This run uses the ASAP7 PDK with modified .lib files. The gates' delay, capacitance and power values were changed, so the results differ from those of the original ASAP7. The other PDK files (.lef, .gds, wire RC) are unchanged.

[config.mk]
export PLATFORM = asap7
export DESIGN_NAME = me_stage
export DESIGN_NICKNAME = d
export VERILOG_FILES = /design/src/rtl/me_pkg.sv /design/src/rtl/me_load_align.sv /design/src/rtl/me_stage.sv
export SDC_FILE = /design/constraint.sdc
export NUM_CORES = 1
export LEC_CHECK = 0
export BC_NLDM_LIB_FILES = /design/modified/asap7sc7p5t_AO_RVT_FF_nldm_211120.lib /design/modified/asap7sc7p5t_INVBUF_RVT_FF_nldm_220122.lib /design/modified/asap7sc7p5t_OA_RVT_FF_nldm_211120.lib /design/modified/asap7sc7p5t_SIMPLE_RVT_FF_nldm_211120.lib /design/modified/asap7sc7p5t_SEQ_RVT_FF_nldm_220123.lib
export BUFFER_PORTS_ARGS = -buffer_cell BUFx4_ASAP7_75t_R
export CELL_PAD_IN_SITES_DETAIL_PLACEMENT = 1
export CELL_PAD_IN_SITES_GLOBAL_PLACEMENT = 1
export CORE_ASPECT_RATIO = 0.6
export CORE_MARGIN = 1
export CORE_UTILIZATION = 37
export CORNER = BC
export CTS_BUF_LIST = BUFx2_ASAP7_75t_R
export CTS_CLUSTER_DIAMETER = 25
export DETAILED_ROUTE_END_ITERATION = 7
export GPL_ROUTABILITY_DRIVEN = 0
export GPL_TIMING_DRIVEN = 0
export PLACE_DENSITY = 0.89
export SYNTH_ARGS = -nofsm -noshare
export SYNTH_HDL_FRONTEND = slang
export SYNTH_SLANG_ARGS = --single-unit
[constraint.sdc]
# times in ps, capacitances in fF
create_clock -name clk -period 200 [get_ports clk]
set_input_delay 20 -clock clk [delete_from_list [all_inputs] [get_ports clk]]
set_output_delay 20 -clock clk [all_outputs]
set_load 2 [all_outputs]
[src/rtl/me_pkg.sv]
// me_pkg: shared types and constants for the memory-access pipeline stage.
package me_pkg;
  typedef enum logic {IDLE, BUSY} state_e;
  localparam logic [1:0] SZ_BYTE = 2'b00;
  localparam logic [1:0] SZ_HALF = 2'b01;
  localparam logic [1:0] SZ_WORD = 2'b10;
  localparam int ACK_TIMEOUT_DEF = 16;
endpackage

[src/rtl/me_load_align.sv]
// me_load_align: picks the addressed byte/half out of a read word and extends it.
module me_load_align
  import me_pkg::*;
(
  input  logic [31:0] rdata_i,
  input  logic [1:0]  addr_i,
  input  logic [1:0]  size_i,
  input  logic        unsigned_i,
  output logic [31:0] data_o
);
  logic [7:0]  b;
  logic [15:0] h;
  assign b = rdata_i[{addr_i, 3'b000} +: 8];
  assign h = rdata_i[{addr_i[1], 4'b0000} +: 16];
  assign data_o = size_i == SZ_BYTE ? {{24{~unsigned_i & b[7]}}, b}
                : size_i == SZ_HALF ? {{16{~unsigned_i & h[15]}}, h}
                : rdata_i;
endmodule

[src/rtl/me_stage.sv]
// me_stage: memory stage issuing one data-bus access at a time, stalling the
// pipeline until ack, with misalignment and ack-timeout fault pulses.
module me_stage
  import me_pkg::*;
#(
  parameter int ACK_TIMEOUT = ACK_TIMEOUT_DEF
) (
  input  logic        clk,
  input  logic        rst_n,
  input  logic [31:0] val_out,
  input  logic        reg_w,
  input  logic        mem_r,
  input  logic        mem_w,
  input  logic [31:0] mem_addr,
  input  logic [31:0] mem_data,
  input  logic [1:0]  mem_size,
  input  logic        mem_unsigned,
  output logic        dmem_req,
  output logic        dmem_we,
  output logic [31:0] dmem_addr,
  output logic [3:0]  dmem_be,
  output logic [31:0] dmem_wdata,
  input  logic        dmem_ack,
  input  logic [31:0] dmem_rdata,
  output logic        stall,
  output logic [31:0] wb_val,
  output logic        wb_reg_w,
  output logic        misalign,
  output logic        bus_err
);
  localparam int CW = $clog2(ACK_TIMEOUT + 1);
  state_e      state_q, state_d;
  logic [CW-1:0] cnt_q, cnt_d;
  logic [31:0] addr_q, wdata_q, wdata_d, ld_data, wb_val_d;
  logic [3:0]  be_q, be_d;
  logic [1:0]  size_q, sz;
  logic        we_q, uns_q, access, aligned, start, stall_c;
  logic        wb_reg_w_d, misalign_d, bus_err_d;
  me_load_align u_align (
    .rdata_i    (dmem_rdata),
    .addr_i     (addr_q[1:0]),
    .size_i     (size_q),
    .unsigned_i (uns_q),
    .data_o     (ld_data)
  );
  assign sz      = mem_size == 2'b11 ? SZ_WORD : mem_size;
  assign access  = mem_r | mem_w;
  assign aligned = sz == SZ_BYTE || (sz == SZ_HALF ? !mem_addr[0] : mem_addr[1:0] == 2'b00);
  assign start   = state_q == IDLE && access && aligned;
  assign be_d    = sz == SZ_BYTE ? 4'b0001 << mem_addr[1:0] : sz == SZ_HALF ? (mem_addr[1] ? 4'b1100 : 4'b0011) : 4'b1111;
  assign wdata_d = sz == SZ_BYTE ? {4{mem_data[7:0]}} : sz == SZ_HALF ? {2{mem_data[15:0]}} : mem_data;
  always_comb begin
    state_d    = state_q;
    cnt_d      = cnt_q;
    wb_val_d   = wb_val;
    wb_reg_w_d = 1'b0;
    misalign_d = 1'b0;
    bus_err_d  = 1'b0;
    stall_c    = 1'b0;
    if (state_q == IDLE) begin
      wb_val_d   = val_out;
      wb_reg_w_d = reg_w && !access;
      misalign_d = access && !aligned;
      stall_c    = start;
      state_d    = start ? BUSY : IDLE;
      cnt_d      = '0;
    end else if (dmem_ack) begin
      state_d    = IDLE;
      wb_reg_w_d = reg_w && !we_q;
      wb_val_d   = we_q ? wb_val : ld_data;
    end else if (cnt_q == CW'(ACK_TIMEOUT - 1)) begin
      // give up: release the pipeline and flag the fault instead of writing back
      state_d   = IDLE;
      bus_err_d = 1'b1;
    end else begin
      cnt_d   = cnt_q + 1'b1;
      stall_c = 1'b1;
    end
  end
  always_ff @(posedge clk or negedge rst_n) begin
    if (!rst_n) begin
      state_q  <= IDLE;
      cnt_q    <= '0;
      addr_q   <= '0;
      wdata_q  <= '0;
      be_q     <= '0;
      size_q   <= '0;
      we_q     <= 1'b0;
      uns_q    <= 1'b0;
      wb_val   <= '0;
      wb_reg_w <= 1'b0;
      misalign <= 1'b0;
      bus_err  <= 1'b0;
    end else begin
      state_q  <= state_d;
      cnt_q    <= cnt_d;
      wb_val   <= wb_val_d;
      wb_reg_w <= wb_reg_w_d;
      misalign <= misalign_d;
      bus_err  <= bus_err_d;
      if (start) begin
        addr_q  <= mem_addr;
        wdata_q <= wdata_d;
        be_q    <= be_d;
        size_q  <= sz;
        we_q    <= mem_w;
        uns_q   <= mem_unsigned;
      end
    end
  end
  assign dmem_req   = state_q == BUSY;
  assign dmem_we    = dmem_req & we_q;
  assign dmem_addr  = dmem_req ? {addr_q[31:2], 2'b00} : '0;
  assign dmem_be    = dmem_req ? be_q : '0;
  assign dmem_wdata = dmem_req ? wdata_q : '0;
  assign stall      = rst_n & stall_c;
endmodule

[asap7_excerpts/config.mk]
# From asap7/config.mk (excerpt)
# A value set with ?= is a default, which the design's own settings replace.
export DONT_USE_CELLS          = *x1p*_ASAP7* *xp*_ASAP7*
export DONT_USE_CELLS          += SDF* ICG*
export MIN_ROUTING_LAYER       ?= M2
export MIN_CLK_ROUTING_LAYER   ?= M4
export MAX_ROUTING_LAYER       ?= M7
[asap7_excerpts/tech.lef]
# From asap7/lef/asap7_tech_1x_201209.lef (excerpt)
LAYER M2
  TYPE ROUTING ;
  DIRECTION HORIZONTAL ;
  WIDTH 0.018 ;
  PITCH 0.045 0.036 ;
END M2
LAYER M3
  TYPE ROUTING ;
  DIRECTION VERTICAL ;
  PITCH 0.036 ;
  WIDTH 0.018 ;
END M3
LAYER M4
  TYPE ROUTING ;
  DIRECTION HORIZONTAL ;
  PITCH 0.048 ;
  WIDTH 0.024 ;
END M4
LAYER M5
  TYPE ROUTING ;
  DIRECTION VERTICAL ;
  PITCH 0.048 ;
  WIDTH 0.024 ;
END M5
LAYER M6
  TYPE ROUTING ;
  DIRECTION HORIZONTAL ;
  PITCH 0.064 ;
  WIDTH 0.032 ;
END M6
LAYER M7
  TYPE ROUTING ;
  DIRECTION VERTICAL ;
  PITCH 0.064 ;
  WIDTH 0.032 ;
  TYPE ROUTING ;
  DIRECTION VERTICAL ;
END M7
# From asap7/lef/asap7sc7p5t_28_R_1x_220121a.lef (excerpt)
SITE asap7sc7p5t
  CLASS CORE ;
  SIZE 0.054 BY 0.270 ;
END asap7sc7p5t
[asap7_excerpts/setRC.tcl]
# From asap7/setRC.tcl (excerpt)
# kohm/um and fF/um, for estimates until the routed wires are extracted.
set_layer_rc -layer M2 -resistance 4.62311E-02 -capacitance 1.84542E-01
set_layer_rc -layer M3 -resistance 3.63251E-02 -capacitance 1.53955E-01
set_layer_rc -layer M4 -resistance 2.03083E-02 -capacitance 1.89434E-01
set_layer_rc -layer M5 -resistance 1.93005E-02 -capacitance 1.71593E-01
set_layer_rc -layer M6 -resistance 1.18619E-02 -capacitance 1.76146E-01
set_layer_rc -layer M7 -resistance 1.25311E-02 -capacitance 1.47030E-01
set_wire_rc -signal -resistance 3.23151E-02 -capacitance 1.73323E-01
set_wire_rc -clock -resistance 5.13971E-02 -capacitance 1.44549E-01
[asap7_excerpts/modified/cells.lib]
/* modified .lib (not the original values) */
/* An excerpt, not the whole library; the values are the modified ones that the flow read. Cells:
   for some kinds of gate, the type with the most total area after synthesis of the first run. Some
   cells of the worst setup path after synthesis of the first run are included. Some of that path's
   arcs have their delay table, with only the index points near the path's slews and loads. Of an
   arc's conditions, only those that set its delay on the path are kept. Further tables are
   examples, with their first few index points only. Units and nominal conditions, the same in each
   file, are given once. Other cells, attributes and tables are omitted. */
/* /design/modified/asap7sc7p5t_AO_RVT_FF_nldm_211120.lib (modified) */
library (asap7sc7p5t_AO_RVT_FF_nldm_211120) {
  delay_model : table_lookup;
  capacitive_load_unit (1,ff);
  leakage_power_unit : "1pW";
  time_unit : "1ps";
  voltage_unit : "1V";
  nom_voltage : 0.77;
  lu_table_template (delay_template_7x7_x1) {
    variable_1 : input_net_transition;
    variable_2 : total_output_net_capacitance;
  }
  cell (AO21x1_ASAP7_75t_R) {
    area : 0.08748;
    leakage_power () {
      value : 82.8353;
    }
    pin (Y) {
      direction : output;
      function : "(A1 * A2) + (B)";
      timing () {
        related_pin : "A1";
        timing_sense : positive_unate;
        timing_type : combinational;
        cell_rise (delay_template_7x7_x1) {
          index_1 ("10, 20, 40");
          index_2 ("0.72, 1.44");
          values ( \
            "12.5226, 14.6827", \
            "13.9008, 16.1004", \
            "15.8097, 18.037" \
          );
        }
      }
    }
    pin (A1) {
      direction : input;
      capacitance : 0.502206;
      rise_capacitance : 0.502206;
      fall_capacitance : 0.495394;
    }
    pin (A2) {
      direction : input;
      capacitance : 0.51368;
      rise_capacitance : 0.51368;
      fall_capacitance : 0.513541;
    }
    pin (B) {
      direction : input;
      capacitance : 0.513915;
      rise_capacitance : 0.507723;
      fall_capacitance : 0.513915;
    }
  }
}
/* /design/modified/asap7sc7p5t_INVBUF_RVT_FF_nldm_220122.lib (modified) */
library (asap7sc7p5t_INVBUF_RVT_FF_nldm_211120) {
  lu_table_template (delay_template_7x7_x1) {
    variable_1 : input_net_transition;
    variable_2 : total_output_net_capacitance;
  }
  cell (BUFx2_ASAP7_75t_R) {
    area : 0.0729;
    leakage_power () {
      value : 77.411;
    }
    pin (Y) {
      direction : output;
      function : "A";
    }
    pin (A) {
      direction : input;
      capacitance : 0.605894;
      rise_capacitance : 0.605894;
      fall_capacitance : 0.605541;
    }
  }
  cell (BUFx6f_ASAP7_75t_R) {
    area : 0.1458;
    pin (Y) {
      direction : output;
      function : "A";
      timing () {
        related_pin : "A";
        timing_sense : positive_unate;
        timing_type : combinational;
        cell_fall (delay_template_7x7_x1) {
          index_1 ("5, 10, 20");
          index_2 ("5.76, 11.52, 23.04");
          values ( \
            "12.6283, 15.232, 19.8508", \
            "14.2349, 16.8577, 21.4672", \
            "17.1805, 19.7553, 24.3622" \
          );
        }
      }
    }
    pin (A) {
      direction : input;
      capacitance : 1.39982;
      rise_capacitance : 1.39982;
      fall_capacitance : 1.3961;
    }
  }
  cell (INVx1_ASAP7_75t_R) {
    area : 0.04374;
    leakage_power () {
      value : 29.0284;
    }
    pin (Y) {
      direction : output;
      function : "!A";
    }
    pin (A) {
      direction : input;
      capacitance : 0.635856;
      rise_capacitance : 0.635821;
      fall_capacitance : 0.635856;
    }
  }
  cell (INVx3_ASAP7_75t_R) {
    area : 0.0729;
    pin (Y) {
      direction : output;
      function : "!A";
      timing () {
        related_pin : "A";
        timing_sense : negative_unate;
        timing_type : combinational;
        cell_rise (delay_template_7x7_x1) {
          index_1 ("10, 20");
          index_2 ("5.76, 11.52, 23.04");
          values ( \
            "12.3422, 18.7897, 31.198", \
            "16.1509, 22.9871, 35.6522" \
          );
        }
      }
    }
    pin (A) {
      direction : input;
      capacitance : 1.82229;
      rise_capacitance : 1.82156;
      fall_capacitance : 1.82229;
    }
  }
}
/* /design/modified/asap7sc7p5t_OA_RVT_FF_nldm_211120.lib (modified) */
library (asap7sc7p5t_OA_RVT_FF_nldm_211120) {
  lu_table_template (delay_template_7x7_x1) {
    variable_1 : input_net_transition;
    variable_2 : total_output_net_capacitance;
  }
  power_lut_template (power_template_7x7_x1) {
    variable_1 : input_transition_time;
    variable_2 : total_output_net_capacitance;
  }
  cell (OA211x2_ASAP7_75t_R) {
    area : 0.11664;
    leakage_power () {
      value : 95.5869;
    }
    pin (Y) {
      direction : output;
      function : "(A1 * B * C) + (A2 * B * C)";
      internal_power () {
        related_pin : "C";
        when : "(!A1 * A2 * B)";
        rise_power (power_template_7x7_x1) {
          index_1 ("5, 10, 20");
          index_2 ("1.44, 2.88");
          values ( \
            "0.171728, 0.176218", \
            "0.170136, 0.174473", \
            "0.168159, 0.171824" \
          );
        }
      }
    }
    pin (A1) {
      direction : input;
      capacitance : 0.438344;
      rise_capacitance : 0.434678;
      fall_capacitance : 0.438344;
    }
    pin (A2) {
      direction : input;
      capacitance : 0.462039;
      rise_capacitance : 0.461754;
      fall_capacitance : 0.462039;
    }
    pin (B) {
      direction : input;
      capacitance : 0.353984;
      rise_capacitance : 0.353984;
      fall_capacitance : 0.348536;
    }
    pin (C) {
      direction : input;
      capacitance : 0.362281;
      rise_capacitance : 0.362281;
      fall_capacitance : 0.355705;
    }
  }
  cell (OA222x2_ASAP7_75t_R) {
    area : 0.17496;
    pin (Y) {
      direction : output;
      function : "(A1 * B1 * C1) + (A1 * B1 * C2) + (A1 * B2 * C1) + (A1 * B2 * C2) + (A2 * B1 * C1) + (A2 * B1 * C2) + (A2 * B2 * C1) + (A2 * B2 * C2)";
      timing () {
        related_pin : "B2";
        timing_sense : positive_unate;
        timing_type : combinational;
        when : "(!A1 * A2 * !B1 * !C1 * C2)";
        cell_rise (delay_template_7x7_x1) {
          index_1 ("5, 10");
          index_2 ("1.44, 2.88");
          values ( \
            "40.7224, 45.629", \
            "42.4002, 47.2826" \
          );
        }
      }
    }
    pin (A1) {
      direction : input;
      capacitance : 0.528807;
      rise_capacitance : 0.528649;
      fall_capacitance : 0.528807;
    }
    pin (A2) {
      direction : input;
      capacitance : 0.493582;
      rise_capacitance : 0.487201;
      fall_capacitance : 0.493582;
    }
    pin (B1) {
      direction : input;
      capacitance : 0.492584;
      rise_capacitance : 0.492584;
      fall_capacitance : 0.487025;
    }
    pin (B2) {
      direction : input;
      capacitance : 0.45569;
      rise_capacitance : 0.454594;
      fall_capacitance : 0.45569;
    }
    pin (C1) {
      direction : input;
      capacitance : 0.495427;
      rise_capacitance : 0.495427;
      fall_capacitance : 0.489617;
    }
    pin (C2) {
      direction : input;
      capacitance : 0.468382;
      rise_capacitance : 0.467555;
      fall_capacitance : 0.468382;
    }
  }
}
/* /design/modified/asap7sc7p5t_SIMPLE_RVT_FF_nldm_211120.lib (modified) */
library (asap7sc7p5t_SIMPLE_RVT_FF_nldm_250407) {
  lu_table_template (delay_template_7x7) {
    variable_1 : input_net_transition;
    variable_2 : total_output_net_capacitance;
  }
  power_lut_template (power_template_7x7) {
    variable_1 : input_transition_time;
    variable_2 : total_output_net_capacitance;
  }
  cell (AND2x2_ASAP7_75t_R) {
    area : 0.08748;
    cell_leakage_power : 68.5421;
    leakage_power () {
      value : 68.5421;
    }
    pin (Y) {
      direction : output;
      function : "(A * B)";
    }
    pin (A) {
      direction : input;
      capacitance : 0.52594;
      rise_capacitance : 0.52594;
      fall_capacitance : 0.515439;
    }
    pin (B) {
      direction : input;
      capacitance : 0.53662;
      rise_capacitance : 0.535809;
      fall_capacitance : 0.53662;
    }
  }
  cell (AND5x1_ASAP7_75t_R) {
    area : 0.11664;
    pin (Y) {
      direction : output;
      function : "(A * B * C * D * E)";
      timing () {
        related_pin : "E";
        timing_sense : positive_unate;
        timing_type : combinational;
        cell_rise (delay_template_7x7) {
          index_1 ("5, 10, 20");
          index_2 ("5.76, 11.52, 23.04");
          values ( \
            "59.6958, 81.6558, 123.709", \
            "60.5781, 82.5361, 124.599", \
            "61.9748, 83.9317, 126.002" \
          );
        }
      }
    }
    pin (A) {
      direction : input;
      capacitance : 0.526176;
      rise_capacitance : 0.52444;
      fall_capacitance : 0.526176;
    }
    pin (B) {
      direction : input;
      capacitance : 0.484566;
      rise_capacitance : 0.484566;
      fall_capacitance : 0.475144;
    }
    pin (C) {
      direction : input;
      capacitance : 0.483252;
      rise_capacitance : 0.483252;
      fall_capacitance : 0.472991;
    }
    pin (D) {
      direction : input;
      capacitance : 0.482953;
      rise_capacitance : 0.482953;
      fall_capacitance : 0.472128;
    }
    pin (E) {
      direction : input;
      capacitance : 0.521177;
      rise_capacitance : 0.521177;
      fall_capacitance : 0.509544;
    }
  }
  cell (NAND2x1_ASAP7_75t_R) {
    area : 0.08748;
    cell_leakage_power : 78.1344;
    leakage_power () {
      value : 78.1344;
    }
    pin (Y) {
      direction : output;
      function : "(!A) + (!B)";
      timing () {
        related_pin : "A";
        timing_sense : negative_unate;
        timing_type : combinational;
        cell_rise (delay_template_7x7) {
          index_1 ("5, 10, 20");
          index_2 ("0.72, 1.44, 2.88");
          values ( \
            "9.38348, 11.8062, 16.5157", \
            "11.3667, 13.8039, 18.5454", \
            "14.8761, 17.776, 22.7044" \
          );
        }
      }
    }
    pin (A) {
      direction : input;
      capacitance : 0.917133;
      rise_capacitance : 0.917133;
      fall_capacitance : 0.888513;
    }
    pin (B) {
      direction : input;
      capacitance : 0.918467;
      rise_capacitance : 0.917099;
      fall_capacitance : 0.918467;
    }
  }
  cell (NOR2x1_ASAP7_75t_R) {
    area : 0.08748;
    cell_leakage_power : 44.4967;
    leakage_power () {
      value : 44.4967;
    }
    pin (Y) {
      direction : output;
      function : "(!A * !B)";
      timing () {
        related_pin : "A";
        timing_sense : negative_unate;
        timing_type : combinational;
        cell_rise (delay_template_7x7) {
          index_1 ("5, 10, 20");
          index_2 ("0.72, 1.44");
          values ( \
            "8.92376, 11.4083", \
            "10.5267, 13.0905", \
            "12.5917, 15.6485" \
          );
        }
      }
      internal_power () {
        related_pin : "B";
        rise_power (power_template_7x7) {
          index_1 ("5, 10, 20");
          index_2 ("0.72, 1.44, 2.88");
          values ( \
            "0.460394, 0.471034, 0.479591", \
            "0.448564, 0.457388, 0.469016", \
            "0.446474, 0.450951, 0.458367" \
          );
        }
      }
    }
    pin (A) {
      direction : input;
      capacitance : 1.29643;
      rise_capacitance : 1.25277;
      fall_capacitance : 1.29643;
    }
    pin (B) {
      direction : input;
      capacitance : 1.31399;
      rise_capacitance : 1.31399;
      fall_capacitance : 1.31165;
    }
  }
  cell (OR4x1_ASAP7_75t_R) {
    area : 0.10206;
    cell_leakage_power : 50.5347;
    leakage_power () {
      value : 50.5347;
    }
    pin (Y) {
      direction : output;
      function : "(A) + (B) + (C) + (D)";
    }
    pin (A) {
      direction : input;
      capacitance : 0.683207;
      rise_capacitance : 0.683207;
      fall_capacitance : 0.681595;
    }
    pin (B) {
      direction : input;
      capacitance : 0.638191;
      rise_capacitance : 0.62623;
      fall_capacitance : 0.638191;
    }
    pin (C) {
      direction : input;
      capacitance : 0.636827;
      rise_capacitance : 0.623653;
      fall_capacitance : 0.636827;
    }
    pin (D) {
      direction : input;
      capacitance : 0.655661;
      rise_capacitance : 0.641337;
      fall_capacitance : 0.655661;
    }
  }
  cell (OR5x2_ASAP7_75t_R) {
    area : 0.13122;
    pin (Y) {
      direction : output;
      function : "(A) + (B) + (C) + (D) + (E)";
      timing () {
        related_pin : "C";
        timing_sense : positive_unate;
        timing_type : combinational;
        cell_rise (delay_template_7x7) {
          index_1 ("20, 40");
          index_2 ("2.88, 5.76");
          values ( \
            "26.2621, 31.0522", \
            "31.794, 36.6112" \
          );
        }
      }
    }
    pin (A) {
      direction : input;
      capacitance : 0.589954;
      rise_capacitance : 0.589954;
      fall_capacitance : 0.588392;
    }
    pin (B) {
      direction : input;
      capacitance : 0.543445;
      rise_capacitance : 0.531623;
      fall_capacitance : 0.543445;
    }
    pin (C) {
      direction : input;
      capacitance : 0.541376;
      rise_capacitance : 0.528836;
      fall_capacitance : 0.541376;
    }
    pin (D) {
      direction : input;
      capacitance : 0.541247;
      rise_capacitance : 0.527928;
      fall_capacitance : 0.541247;
    }
    pin (E) {
      direction : input;
      capacitance : 0.584899;
      rise_capacitance : 0.570814;
      fall_capacitance : 0.584899;
    }
  }
  cell (TIEHIx1_ASAP7_75t_R) {
    area : 0.04374;
    cell_leakage_power : 0.942682;
    leakage_power () {
      value : 0.942682;
    }
    pin (H) {
      direction : output;
      function : "1";
    }
  }
}
/* /design/modified/asap7sc7p5t_SEQ_RVT_FF_nldm_220123.lib (modified) */
library (asap7sc7p5t_SEQ_RVT_FF_nldm_220123) {
  lu_table_template (delay_template_7x7) {
    variable_1 : input_net_transition;
    variable_2 : total_output_net_capacitance;
  }
  power_lut_template (passive_power_template_7x1) {
    variable_1 : input_transition_time;
  }
  cell (DFFASRHQNx1_ASAP7_75t_R) {
    area : 0.37908;
    leakage_power () {
      value : 221.178;
    }
    pin (QN) {
      direction : output;
      function : "IQN";
      timing () {
        related_pin : "CLK";
        timing_sense : non_unate;
        timing_type : rising_edge;
        cell_fall (delay_template_7x7) {
          index_1 ("5, 10");
          index_2 ("0.72, 1.44");
          values ( \
            "35.0615, 38.8231", \
            "36.5324, 40.2988" \
          );
        }
      }
    }
    pin (CLK) {
      direction : input;
      capacitance : 0.533341;
      rise_capacitance : 0.533341;
      fall_capacitance : 0.533135;
      internal_power () {
        when : "(!D * !RESETN * !SETN * !QN)";
        rise_power (passive_power_template_7x1) {
          index_1 ("5, 10, 20");
          values ( \
            "0.18732, 0.18461, 0.181984" \
          );
        }
      }
    }
    pin (D) {
      direction : input;
      capacitance : 0.660835;
      rise_capacitance : 0.660835;
      fall_capacitance : 0.657742;
    }
    pin (RESETN) {
      direction : input;
      capacitance : 0.851084;
      rise_capacitance : 0.851084;
      fall_capacitance : 0.848321;
    }
    pin (SETN) {
      direction : input;
      capacitance : 1.23433;
      rise_capacitance : 1.23184;
      fall_capacitance : 1.23433;
    }
    ff (IQN,IQNN) {
      clear : "!SETN";
      clocked_on : "CLK";
      next_state : "!D";
      preset : "!RESETN";
    }
  }
}
The following results are with the modified .lib, not the original.
# After elaboration in Yosys (flattened, before gate mapping)
# Index checks and enable logic that the tools add are counted.
# Widths: inputs -> output; s select.
[totals] ff_bits=113 elab_cells=75 mem_count=0 out_inout_bits=106 romBits=0 ram_bits=0 latchBits=0
[classes] n_reduce_logical=15 addsub=1 shifts=3 muxes=29 div_mod_pow=0 bitwise=7 n_eq_ne=8 multipliers=0 order_cmp=0
[ops] cell="$mux 32" count=9
[ops] cell="$shiftx 32x6->16" count=1
[ops] cell="$shiftx 32x6->8" count=1
[ops] cell="$mux 4" count=4
[ops] cell="$mux 5" count=3
[ops] cell="$mux 1" count=12
[ops] cell="$ne 2x2->1 const B" count=4
[ops] cell="$logic_not 2->1" count=3
[ops] cell="$add 5x1->5 const B" count=1
[ops] cell="$eq 5x4->1 const B" count=1
[ops] cell="$logic_and 1x1->1" count=5
[ops] cell="$and 1x1->1" count=4
[ops] cell="$eq 2x1->1 const B" count=2
[ops] cell="$logic_not 1->1" count=4
[ops] cell="$reduce_and 2->1" count=2
[ops] cell="$shl 1x2->4 const A" count=1
[ops] cell="$eq 2x2->1 const B" count=1
[ops] cell="$mux 2" count=1
[ops] cell="$not 1->1" count=2
[ops] cell="$logic_or 1x1->1" count=1
[ops] cell="$or 1x1->1" count=1

# Logic depth before layout (Yosys ltp)
# Gate-level depths: netlist of the first run.
[logic_depth] depth_word=8 mapped_depth=8 depth_no_buf=5

# Hierarchy
# From an unflattened synthesis of the first run, not the netlist that was laid out.
[hier_totals] cells_unflattened=851 area_unflattened_um2=114.045
[modules_own_cells] module="me_stage" area_each_um2=98.736 cells_per_inst=706 n_inst=1 seq_area_each_um2=42.836
[modules_own_cells] module="me_load_align" area_each_um2=15.309 cells_per_inst=145 n_inst=1 seq_area_each_um2=0.000

# Worst setup path before layout of the first run
# No wires, ideal clock.
[synth_timing] kind="flip-flop to flip-flop" startpoint="register addr_q[1]" endpoint="register wb_val[22]" path_buffers=2 t_arrival_ps=211.0 period_less_slack_ps=225.7 required_time_ps=185.3 setup_slack_ps=-25.7 stages_incl_launch_ff=8 cell_sequence="DFFASRHQNx1 > BUFx6f > INVx3 > AO21x1 > AND5x1 > OR5x2 > BUFx6f > OA222x2"
[synth_between] elab_chain_len=7 word_cells_on_any_way=9
[synth_rtl] item="start, declared" line="me_stage.sv:34" rtl="logic [31:0] addr_q, wdata_q, wdata_d, ld_data, wb_val_d;"
[synth_rtl] item="start signal, assigned" line="me_stage.sv:102" rtl="addr_q <= mem_addr;"
[synth_rtl] item="$shiftx 32x6->16" line="me_load_align.sv:14" rtl="assign h = rdata_i[{addr_i[1], 4'b0000} +: 16];"
[synth_rtl] item="$and 1x1->1" line="me_load_align.sv:16" rtl=": size_i == SZ_HALF ? {{16{~unsigned_i & h[15]}}, h}"
[synth_rtl] item="$mux 32" line="me_load_align.sv:16"
[synth_rtl] item="$mux 32 *" line="me_load_align.sv:15" rtl="assign data_o = size_i == SZ_BYTE ? {{24{~unsigned_i & b[7]}}, b}"
[synth_rtl] item="$mux 32 *" line="me_stage.sv:70" rtl="wb_val_d = we_q ? wb_val : ld_data;"
[synth_rtl] item="$mux 32 *" line="me_stage.sv:67" rtl="end else if (dmem_ack) begin"
[synth_rtl] item="$mux 32 *" line="me_stage.sv:60" rtl="if (state_q == IDLE) begin"
[synth_rtl] item="end signal, assigned" line="me_stage.sv:97" rtl="wb_val <= wb_val_d;"
[synth_rtl] item="end, declared" line="me_stage.sv:26" rtl="output logic [31:0] wb_val,"
# Mark *: on every way between the ends. The rest lies on a longest branch, timed or not. The select of a mux whose other input is x is not followed.
# A chain may end at the register's enable or synchronous reset.

# Final worst setup path of the first run
[layout_timing] startpoint="register state_q (netlist: dmem_req)" endpoint="output stall"
[layout_between] elab_chain_len=5
[layout_rtl] item="start, declared" line="me_stage.sv:32" rtl="state_e state_q, state_d;"
[layout_rtl] item="start signal, assigned" line="me_stage.sv:95" rtl="state_q <= state_d;"
[layout_rtl] item="$not 1->1"
[layout_rtl] item="$logic_and 1x1->1 (2 in a row)" line="me_stage.sv:49" rtl="assign start = state_q == IDLE && access && aligned;"
[layout_rtl] item="$mux 1 *" line="me_stage.sv:60"
[layout_rtl] item="via stall_c" line="me_stage.sv:37" rtl="logic we_q, uns_q, access, aligned, start, stall_c;"
[layout_rtl] item="$and 1x1->1 *" line="me_stage.sv:116" rtl="assign stall = rst_n & stall_c;"
[layout_rtl] item="end, declared" line="me_stage.sv:25" rtl="output logic stall,"
# Mark *: on every way through the listed nets, which the timed path passes. The rest lies on a longest branch.

# Use of the excerpt's cells after synthesis of the first run
[synth_cell_usage] cell_type="DFFASRHQNx1" count=113 area_um2=42.836
[synth_cell_usage] cell_type="NOR2x1" count=112 area_um2=9.798
[synth_cell_usage] cell_type="OA211x2" count=42 area_um2=4.899
[synth_cell_usage] cell_type="AO21x1" count=52 area_um2=4.549
[synth_cell_usage] cell_type="OA222x2" count=24 area_um2=4.199
[synth_cell_usage] cell_type="NAND2x1" count=47 area_um2=4.112
[synth_cell_usage] cell_type="BUFx2" count=49 area_um2=3.572
[synth_cell_usage] cell_type="INVx1" count=77 area_um2=3.368
[synth_cell_usage] cell_type="AND2x2" count=23 area_um2=2.012
[synth_cell_usage] cell_type="OR4x1" count=8 area_um2=0.816
[synth_cell_usage] cell_type="BUFx6f" count=2 area_um2=0.292
[synth_cell_usage] cell_type="AND5x1" count=2 area_um2=0.233
[synth_cell_usage] cell_type="OR5x2" count=1 area_um2=0.131
[synth_cell_usage] cell_type="INVx3" count=1 area_um2=0.073
[synth_cell_usage] cell_type="TIEHIx1" count=1 area_um2=0.044
[synth_cell_usage] cell_type="other types (14)" count=98 area_um2=11.256
[synth_cell_usage] cell_type="all cells" count=652 area_um2=92.189

# Cell delays on the worst setup path before layout of the first run
# No wires, ideal clock.
[synth_launch] kind="flip-flop to flip-flop" launch_clk_at_ps=0.0
[synth_path_arcs] cell_type="DFFASRHQNx1" pins="CLK -> QN" edges="rise -> fall" in_slew_ps=0.0 load_fF=1.40 cell_delay_ps=37.1
[synth_path_arcs] cell_type="BUFx6f" pins="A -> Y" edges="fall -> fall" in_slew_ps=18.0 load_fF=9.05 cell_delay_ps=18.1
[synth_path_arcs] cell_type="INVx3" pins="A -> Y" edges="fall -> rise" in_slew_ps=10.8 load_fF=7.26 cell_delay_ps=14.3
[synth_path_arcs] cell_type="AO21x1" pins="A1 -> Y" edges="rise -> rise" in_slew_ps=20.9 load_fF=1.05 cell_delay_ps=15.0
[synth_path_arcs] cell_type="AND5x1" pins="E -> Y" edges="rise -> rise" in_slew_ps=9.4 load_fF=1.15 cell_delay_ps=42.9
[synth_path_arcs] cell_type="OR5x2" pins="C -> Y" edges="rise -> rise" in_slew_ps=20.8 load_fF=4.36 cell_delay_ps=28.9
[synth_path_arcs] cell_type="BUFx6f" pins="A -> Y" edges="rise -> rise" in_slew_ps=19.3 load_fF=4.89 cell_delay_ps=15.5
[synth_path_arcs] cell_type="OA222x2" pins="B2 -> Y" edges="rise -> rise" in_slew_ps=8.2 load_fF=0.66 cell_delay_ps=39.1
[synth_path_end] t_arrival_ps=211.0 required_time_ps=185.3 setup_slack_ps=-25.7

The following results are with the modified .lib, not the original.
==> metrics.yaml, run 1 <==
ios: 243
track_usage_pct: 14.12
placed_area_um2: 124.2
cts_htree_levels: 4
clk_path_buf_depth: 2
io_buffers: 239
area_growth_pct: 72.64
r2r_slack_ps: -38
cts.reportedPaths.clkPinSlew_ps: 25
synth_top_cell_area_share_pct: 46.47
grt_pass1_wl_mm: 5.396
start_util_pct: 38.22
crit_fanout: 4
hold_viol_final: 0
grt_max_degree: 107
syn_area_per_cell_um2: 0.1414
critPathMaxStageDelay_ps: 49
fin_ws_ps: -48.79
path_cells: "BUFx6f -> OAI21x1 -> NOR2x1 -> BUFx3 -> AO21x1 -> AND2x2 -> BUFx4f"
skew_ps: 4.442
fin_util_pct: 65.98
relSlewSlack_pct: -6.024
firstDrtPassIters: 4
die_h_um: 14.23
drcViolationCount: 0
grt_pass1_vias: 8991
violations: "slew limit, setup timing"
p_leak_uw: 0.08498
crit_type: "flop to output port"
clock-sinks: 113
clockRootBuffer: "BUFx2"
powerDensity_nw_per_um2: 21530
drt-vias-per-instance: 7.168
diodes: 0
synth_cells: 652
max-cap-violations: 0
rsz0062_at_grt: "true"
worst_r2r_endpoint: "wb_val[19]"
drv_slew: 47
syn-cell-area_um2: 92.19
synth.yosys.seq_area_share_pct: 46.47
r2r_start: "addr_q[1]"
worstPathRequired_ps: 180
vias: 10010
place_ws_ps: -39.29
tritoncts: "built"
ant_nets: 0
dieArea_um2: 318.4
fin_area_um2: 159.2
core_area_um2: 241.2
yosysWarnings: 1
cp.arrival_ps: 229
hp-class: "input pin to async pin"
fin_nets: 1433
die_w_um: 22.38
finalNonFillerCells: 1397
grt-ovfl-total: 0
period_minus_slack_ps: 248.8
insertion_delay_ps: 58
post-route-period-util_pct: 124.4
dp_hpwl_mm: 2.227
irDropWorstVdd_mv: 6.056
status: "finished, violations left"
critPathSlowestCell: "DFFASRHQNx1"
critPathLaunchType: "flop"
numCtsBuffers: 17
synth_area_leaders: "DFFASRHQNx1 (46%), NOR2x1 (11%), OA211x2 (5.3%)"
drt_iter0_markers: 189
endpoint_kind: "output port"
finalSetupViolCount: 130
placed_cells: 1092
layout-drive-gt1-share_pct: 59.43
totalWireLength_mm: 4.102
wl_per_cell_um: 2.936
max_freq_mhz: 4019
synthDistinctLibCells: 29
worstMarginPinSlew_ps: 339.3
row_count: 44
ys_ff_latch: 113
rr_worst_depth: 7
synth_largest_area_cell: "DFFASRHQNx1"
state kept, by name, indices dropped and copies added (netlist names), 2 cells and up:
name,flops
addr_q,32
cnt_q,5
wb_val,32
size_q,2
wdata_q,32
be_q,4
layout by cell type (no fill, tap or decap), types with 2 or more instances in the layout:
cell type and count:
OAI21x1 2, INVx2 4, INVx3 4, OA222x2 24, AND4x1 2, NOR2x2 64, INVx4 7, AND2x4 2
OAI22x1 7, AND3x4 2, OR2x2 2, AOI21x1 36, DFFASRHQNx1 113, BUFx3 24, AND2x2 22, OA21x2 15
INVx1 74, AND3x1 3, OR4x1 8, OR3x1 7, BUFx4f 11, NAND2x1 47, TIEHIx1 113, BUFx4 171
AO22x1 10, BUFx6f 82, AOI22x1 7, BUFx2 275, BUFx12f 19, AO21x1 50, TIELOx1 2, AO21x2 2
NOR2x1 48, OA211x2 42
how the worst max path moves through the flow:
stage / from / end / slack (ps) / cells after the start
2_1_floorplan: addr_q[1] / wb_val[16] / -22 / 7
3_3_place_gp: addr_q[1] / wb_val[19] / -38 / 7
3_5_place_dp: addr_q[1] / wb_val[19] / -39 / 7
4_1_cts: dmem_req / stall / -51 / 7
5_1_grt: dmem_req / dmem_addr[28] / -61 / 7
6_report: dmem_req / stall / -49 / 7
critical path: cells and delay by family (launching register included):
kind                   cells  cell delay, ps
buffers and inverters      3              49
DFF                        1              49
and+or+nand+nor            2              40
AOI/OAI and AO/OA          2              30
synthesized netlist by cell type:
master	number
AND5x1	2
INVx3	1
TIELOx1	1
DFFASRHQNx1	113
OAI22x1	7
NOR2x1	112
BUFx2	49
AOI21x1	36
AND3x1	5
OR4x2	1
OR2x2	3
OR3x1	7
NAND2x1	47
AND2x4	1
OR4x1	8
OA211x2	42
OR5x1	1
AND2x2	23
OR5x2	1
AO21x1	52
BUFx6f	2
INVx1	77
AOI22x1	7
AO22x1	10
AND4x1	2
OAI21x1	2
TIEHIx1	1
OA222x2	24
OA21x2	15
report_power, final:
group / switching [uW] / internal, uW
sequential: 295 / 624
clock: 388 / 131
combinational: 975 / 1010
stage by stage:
step	TNS [ps]	power (uW)	hold WS, ps
finish	-3585	3426	0.1043
global route	-4716	3529	-1.367
CTS	-2983	3186	0.01062
detailed placement	-2309	2249	35.88
global placement	-2164	2229	35.43
floorplan	-327.2	1657	3.773
logic make-up after synthesis:
logic type,count (synthesis),synth area share [%]
AOI/OAI and AO/OA,195,24.91
buffers and inverters,129,7.923
DFF,113,46.47
other,2,0.09489
and+or+nand+nor,213,20.61
routing by layer:
| metal | GRT usage, % | vias up | wire length (um) |
|---|---|---|---|
| M7 | 0 | - | 0 |
| M2 | 31.68 | 5458 | 1436 |
| M1 | - | 3388 | - |
| M6 | 0 | 0 | 0 |
| M5 | 4.331 | 0 | 183 |
| M3 | 26.43 | 994 | 1906 |
| M4 | 6.880 | 174 | 575 |
repair_timing:
action | in CTS | in global routing
setup buffers | 21 | 10
resized for setup | 237 | 87
setup endpoints to repair | 172 | 165
cloned | 7 | 5
hold buffers | 191 | 42
hold endpoints to repair | 87 | 57
pin swaps | 25 | 34
area by class of cell:
| class | count | area, um2 |
|---|---|---|
| Inverter | 78 | 3.616 |
| Fill cell | 1829 | 82.06 |
| Tap cell | 88 | 2.566 |
| Tie cell | 115 | 5.030 |
| Buffer | 49 | 6.517 |
| Sequential cell | 113 | 42.84 |
| Clock buffer | 19 | 1.385 |
| Multi-Input combinational cell | 408 | 46.28 |
| Clock inverter | 13 | 1.006 |
| Timing Repair Buffer | 514 | 49.92 |
Power figures use the tool's default switching activity.
==> inputs of run 2 (changes only) <==
- ABC_AREA: unset -> 1
- CORE_UTILIZATION: 37 -> 38
- PLACE_DENSITY: 0.89 -> 0.9
The following results are with the modified .lib, not the original.
==> run 2 against run 1 <==
Combinational power rose by 43%. Register-to-register slack improved by 27 ps. Highest routed layer unchanged. The run ends with setup timing unresolved. Critical endpoint is now dmem_wdata[16]. Critical path depth fell by 1.
==> metrics.yaml, run 2 <==
drv_slew: 0  # -100%
yosysWarnings: 1  # unchanged
synth_comb_area_leader: "compound AO/OA/AOI/OAI gates"
grt_pass1_wl_mm: 6.168  # +14%
p_switching_uw: 2220  # +34%
grt-ovfl-total: 0  # unchanged
area_growth_pct: 59.17
synth_ff_type: "DFFASRHQNx1"
cp-startpoint: "dmem_req"
synthSimpleGateAreaFrac_pct: 22.19  # +1.6 points
ys_ff_latch: 113  # unchanged
clock-sinks: 113  # unchanged
relSlewSlack_pct: 50.09  # +56 points
drt-vias-per-instance: 6.682  # -6.8%
cpMostUsedCell: "BUFx12f"
wl_per_cell_um: 2.724  # -7.2%
fin_nets: 1768  # +23%
critPathMaxStageDelay_ps: 43  # -6 ps
synth_xor_area_share_pct: 0.2696  # +0.27 points
start_util_pct: 38.68  # +0.46 points
seqPwrFrac_pct: 21.4  # -5.4 points
power_switching_share_pct: 52.22  # +3.8 points
final_cell_mix: "INVx1 (254), BUFx2 (232), BUFx4 (184)"
grt_pass1_vias: 11060  # +23%
placed_area_um2: 151.2  # +22%
row_count: 50  # +14%
synth_largest_area_cell: "DFFASRHQNx1"
fin_area_um2: 189.4  # +19%
critPathLaunchType: "flop"
power.internal_uw: 2031  # +15%
drt_iter0_markers: 184  # -2.6%
fin_ws_ps: -23.68  # +25.11 ps
fill_cells: 2365  # +29%
wl_m2_mm: 1.639  # +14%
layout_commonest_cell: "INVx1"
crit_type: "flop to output port"
totalWireLength_mm: 4.746  # +16%
synth_top_cell_area_share_pct: 36.00  # -10 points
skew_ps: 3.818  # -0.6237 ps
clk_path_buf_depth: 2  # unchanged
tritoncts: "built"
vias: 11640  # +16%
synthDistinctLibCells: 28  # -3.4%
r2r_start: "dmem_req"
drcViolationCount: 0  # unchanged
crit_family: "buffers and inverters"
clockRootBuffer: "BUFx2"
crit_fanout: 5  # +1
ant_nets: 0  # unchanged
max_freq_mhz: 4471  # +11%
p_leak_uw: 0.1016  # +20%
track_usage_pct: 12.97  # -1.1 points
grt_max_degree: 105  # -1.9%
synth_async_sr_flop_share_pct: 100.0  # unchanged
cp.arrival_ps: 204  # -25 ps
core_area_um2: 307.6  # +28%
critPathSlowestCell: "DFFASRHQNx1"
hold_viol_final: 0  # unchanged
worstPathRequired_ps: 180  # about the same
post-route-period-util_pct: 111.8  # -13 points
synth_compound_area_share_pct: 25.68  # +0.77 points
layout-drive-gt1-share_pct: 44.34  # -15 points
die_h_um: 15.71  # +10%
synth.most_common_cell: "INVx1"
endpoint_kind: "output port"
irDropWorstVdd_mv: 6.635  # +9.6%
total_power_uw: 4251  # +24%
path_cells: "BUFx6f -> BUFx12f -> BUFx4f -> BUFx12f -> NOR2x1 -> BUFx4"
wl_m3_mm: 2.325  # +22%
rsz0062_at_grt: "true"
insertion_delay_ps: 59  # about the same
worstMarginPinSlew_ps: 159.7  # -179.6 ps
violations: "setup timing"
synth_area_leaders: "DFFASRHQNx1 (36%), AOI21x1 (16%), NOR2x1 (12%)"
dr_wl_m4_um: 545  # -5.2%
powerDensity_nw_per_um2: 22440  # +4.3%
numCtsBuffers: 17  # unchanged
io_buffers: 239  # unchanged
diodes: 0  # unchanged
synthTopCellsByCount: "INVx1 (257), AOI21x1 (164), NOR2x1 (161)"
status: "finished, violations left"
synth_cells: 999  # +53%
period_minus_slack_ps: 223.7  # -25.11 ps
finalSetupTns_ps: -1297  # +2288 ps
fin_util_pct: 61.56  # -4.4 points
hp-class: "input pin to flop"
synth.yosys.seq_area_share_pct: 36.00  # -10 points
share_comb_of_total_power_pct: 66.8  # +8.8 points
syn_area_per_cell_um2: 0.1191  # -16%
cp_num_buf_inv: 5  # +2
dieArea_um2: 390.2  # +23%
reg_top3: "addr_q x32, wb_val x32, wdata_q x32"
finalSetupViolCount: 115  # -12%
hp-start: "mem_data[19]"
cts_htree_levels: 4  # unchanged
die_w_um: 24.84  # +11%
dp_hpwl_mm: 2.792  # +25%
cts.reportedPaths.clkPinSlew_ps: 25  # about the same
synthAdderAreaFrac_pct: 0  # unchanged
ios: 243  # unchanged
max-cap-violations: 0  # unchanged
pwr-share-clk_pct: 11.7  # -3.5 points
firstDrtPassIters: 4  # unchanged
multi_input_area_um2: 63.71  # +38%
syn-cell-area_um2: 119.0  # +29%
seq_area_um2: 42.84  # unchanged
run 2: final timing paths:
check | to | depth (start not counted) | slack (ps)
worst min-delay path | wdata_q[19] | 5 | 4
worst max register to register | wb_val[13] | 11 | -10
worst max-delay path | dmem_wdata[16] | 6 | -24
worst min register to register | cnt_q[4] | 1 | 43
max in group asynchronous | wdata_q[8] | 6 | 73
min in group asynchronous | wdata_q[26] | 5 | 13
run 2: worst register-to-register path: stages (launching register included):
cell	delay (ps)
DFFASRHQNx1	43
BUFx6f	16
BUFx3	13
BUFx6f	12
NOR2x2	11
AO21x1	21
BUFx6f	19
BUFx6f	19
AO21x1	17
AOI21x1	8
INVx1	9
NAND2x1	10
run 2: area by class of cell:
class                           count  area share, %
Multi-Input combinational cell    559          33.64
Timing Repair Buffer              503          27.11
Sequential cell                   113          22.62
Inverter                          267          6.366
Buffer                             55          4.935
Tie cell                          115          2.656
Tap cell                          100          1.540
Clock buffer                       20         0.7698
Clock inverter                     10         0.3695
run 2: kinds of logic (layout without fill, tap and decap cells):
family | Yosys count | in the layout
other cells | 2 | 115
flops | 113 | 113
xor+xnor | 2 | 2
simple gates | 293 | 293
buf+inv | 325 | 855
compound gates | 264 | 264
run 2: per-layer routing:
metal / global-route usage, % / share of wire [%]
M2: 27.91 / 35
M3: 26.06 / 49
M4: 5.498 / 11
M5: 3.938 / 5.0
M6: 0 / 0
M7: 0 / 0
run 2: through the flow:
step / std cells / hold slack (ps) / setup WS [ps]
2_1_floorplan: 1112 / 3.773 / 11.92
3_3_place_gp: 1451 / 38.62 / -12.81
3_5_place_dp: 1451 / 39.05 / -15.64
4_1_cts: 1692 / 0.05693 / -23.68
5_1_grt: 1742 / -0.8922 / -34.22
6_report: 1742 / 4.182 / -23.68
run 2: power groups by stage:
| stage | logic (uW) | registers (uW) | clock network (uW) |
|---|---|---|---|
| after CTS | 2370 | 861 | 493 |
| after floorplan | 1410 | 831 | 0 |
| final | 2840 | 911 | 498 |
| after global routing | 2950 | 925 | 530 |
| after detailed placement | 2100 | 853 | 0 |
| after global placement | 2070 | 845 | 0 |
run 2: what timing repair did:
action,4_1_cts,5_1_grt
setup buffers,21,19
cloned,5,21
hold buffers,186,12
resized for setup,121,242
setup endpoints to repair,92,168
pin swaps,5,26
endpoints found under the hold margin,115,47
==> inputs of run 3 (changes only) <==
--- a/constraint.sdc
+++ b/constraint.sdc
@@ -4,2 +4,2 @@
 set_output_delay 20 -clock clk [all_outputs]
-set_load 2 [all_outputs]
+set_load 1 [all_outputs]
The following results are with the modified .lib, not the original.
==> run 3 against run 2 <==
The flow still finishes with violations (setup timing). Cell count is 0.80% lower. Largest power group unchanged. Non-clock buffer count decreased by 14. Hold slack better by 1.3 ps. Critical endpoint is now dmem_wdata[10]. Power fell by 8.7%. First-iteration DRC count decreased by 4.9%. Utilization shrank 2.9 points.
==> metrics.yaml, run 3 (synthesized netlist as in run 2, its figures left out) <==
hold_viol_final: 0  # unchanged
hp-class: "input pin to flop"
irDropWorstVdd_mv: 5.365  # -19%
dr_wl_m4_um: 504  # -7.5%
layout_commonest_cell: "INVx1"
period_minus_slack_ps: 224.5  # +0.8071 ps
finalSetupViolCount: 171  # +49%
drcViolationCount: 0  # unchanged
critPathMaxStageDelay_ps: 43  # about the same
die_w_um: 24.84  # unchanged
crit_type: "flop to output port"
die_h_um: 15.71  # unchanged
critPathSlowestCell: "DFFASRHQNx1"
pwr-share-clk_pct: 12.7  # +1.0 points
ios: 243  # unchanged
track_usage_pct: 13.05  # +0.077 points
grt_pass1_wl_mm: 6.191  # +0.37%
io_buffers: 239  # unchanged
fin_ws_ps: -24.49  # -0.8071 ps
share_comb_of_total_power_pct: 64.1  # -2.7 points
seqPwrFrac_pct: 23.1  # +1.7 points
drv_slew: 0  # unchanged
finalNonFillerCells: 1728  # -0.80%
placed_area_um2: 151.2  # unchanged
clock-sinks: 113  # unchanged
dp_hpwl_mm: 2.792  # unchanged
firstDrtPassIters: 4  # unchanged
worstMarginPinSlew_ps: 127.9  # -31.79 ps
drt_iter0_markers: 175  # -4.9%
insertion_delay_ps: 59  # about the same
numCtsBuffers: 17  # unchanged
skew_ps: 4.207  # +0.3892 ps
drt-vias-per-instance: 6.606  # -1.1%
violations: "setup timing"
row_count: 50  # unchanged
core_area_um2: 307.6  # unchanged
status: "finished, violations left"
wl_m3_mm: 2.157  # -7.2%
p_leak_uw: 0.09293  # -8.6%
power_switching_share_pct: 51.36  # -0.87 points
critPathLaunchType: "flop"
path_cells: "BUFx6f -> BUFx6f -> BUFx12f -> BUFx12f -> NOR2x2 -> BUFx4"
reg_top3: "addr_q x32, wb_val x32, wdata_q x32"
tritoncts: "built"
final_cell_mix: "INVx1 (255), BUFx2 (235), BUFx4 (197)"
area_growth_pct: 51.69
cp.arrival_ps: 204  # about the same
power.internal_uw: 1889  # -7.0%
max_freq_mhz: 4455  # -0.36%
clockRootBuffer: "BUFx2"
finalSetupTns_ps: -2401  # -1104 ps
endpoint_kind: "output port"
cts_htree_levels: 4  # unchanged
diodes: 0  # unchanged
p_switching_uw: 1994  # -10%
totalWireLength_mm: 4.426  # -6.7%
clk_path_buf_depth: 2  # unchanged
grt-ovfl-total: 0  # unchanged
wl_m2_mm: 1.550  # -5.4%
start_util_pct: 38.68  # unchanged
fin_nets: 1754  # -0.79%
crit_fanout: 5  # unchanged
vias: 11420  # -1.9%
ant_nets: 0  # unchanged
fin_area_um2: 180.5  # -4.7%
wl_per_cell_um: 2.561  # -6.0%
placed_cells: 1451  # unchanged
rsz0062_at_grt: "true"
grt_pass1_vias: 11070  # +0.081%
worstPathRequired_ps: 180  # about the same
relSlewSlack_pct: 60.03  # +9.9 points
post-route-period-util_pct: 112.2  # +0.40 points
grt_max_degree: 105  # unchanged
top_layer_used: "M5"
max-cap-violations: 0  # unchanged
powerDensity_nw_per_um2: 21520  # -4.1%
fill_cells: 2360  # -0.21%
dieArea_um2: 390.2  # unchanged
layout-drive-gt1-share_pct: 40.29  # -4.0 points
cts.reportedPaths.clkPinSlew_ps: 25  # about the same
[run 3: layer usage]
metal,track usage (%),up-vias
M2,28.16,6325
M6,0,0
M4,5.249,193
M7,0,-
M3,26.57,790
M5,3.663,0
M1,-,4107
[run 3: area by class of cell]
cell class / count / area, um2 / share of cell area [%]
clock inverter: 10 / 0.6998 / 0.3878
timing repair buffer: 488 / 46.12 / 25.55
inverter: 267 / 12.07 / 6.689
tie: 115 / 5.030 / 2.787
clock buffer: 20 / 1.458 / 0.8078
tap: 100 / 2.916 / 1.616
buffer: 56 / 8.967 / 4.968
multi-input combinational: 559 / 60.39 / 33.46
sequential: 113 / 42.84 / 23.73
[run 3: through the flow]
| step | setup slack [ps] | power [uW] | utilization [%] | hold WS (ps) |
|---|---|---|---|---|
| 2_1_floorplan | 11.92 | 2148 | - | 3.773 |
| 5_1_grt | -33.35 | 4043 | 58.67 | 0.002574 |
| 4_1_cts | -22.82 | 3614 | 56.20 | 0.05763 |
| 3_3_place_gp | -11.82 | 2829 | 49.16 | 38.62 |
| 3_5_place_dp | -14.67 | 2869 | 49.16 | 39.05 |
| 6_report | -24.49 | 3883 | 58.67 | 5.469 |
[run 3: critical path: cells and delay by family, from the launching register on]
family	cells	cell delay, ps
buffers and inverters	5	80
DFF	1	43
and+or+nand+nor	1	12
[run 3: final timing paths]
kind,start,to,slack [ps],depth (start not counted)
min in group asynchronous,rst_n,cnt_q[4],9,4
hold / removal,dmem_rdata[6],wb_val[6],5,7
setup reg to reg,dmem_req,wdata_q[25],-24,8
max in group asynchronous,rst_n,wdata_q[0],101,5
hold reg to reg,cnt_q[4],cnt_q[4],43,1
setup / recovery,dmem_req,dmem_wdata[10],-24,6
[run 3: what timing repair did]
action | 4_1_cts | 5_1_grt
hold buffers | 186 | 14
setup endpoints to repair | 92 | 169
setup buffers | 21 | 14
endpoints found under the hold margin | 115 | 55
gates resized for setup | 95 | 103
pin swaps | 9 | 9
cloned | 5 | 8
[run 3: power by group through the flow]
stage | combinational [uW] | sequential (uW) | clock, uW
finish | 2490 | 898 | 494
floorplan | 1320 | 831 | 0
global placement | 1980 | 845 | 0
global route | 2600 | 913 | 528
detailed placement | 2020 | 853 | 0
CTS | 2260 | 859 | 493
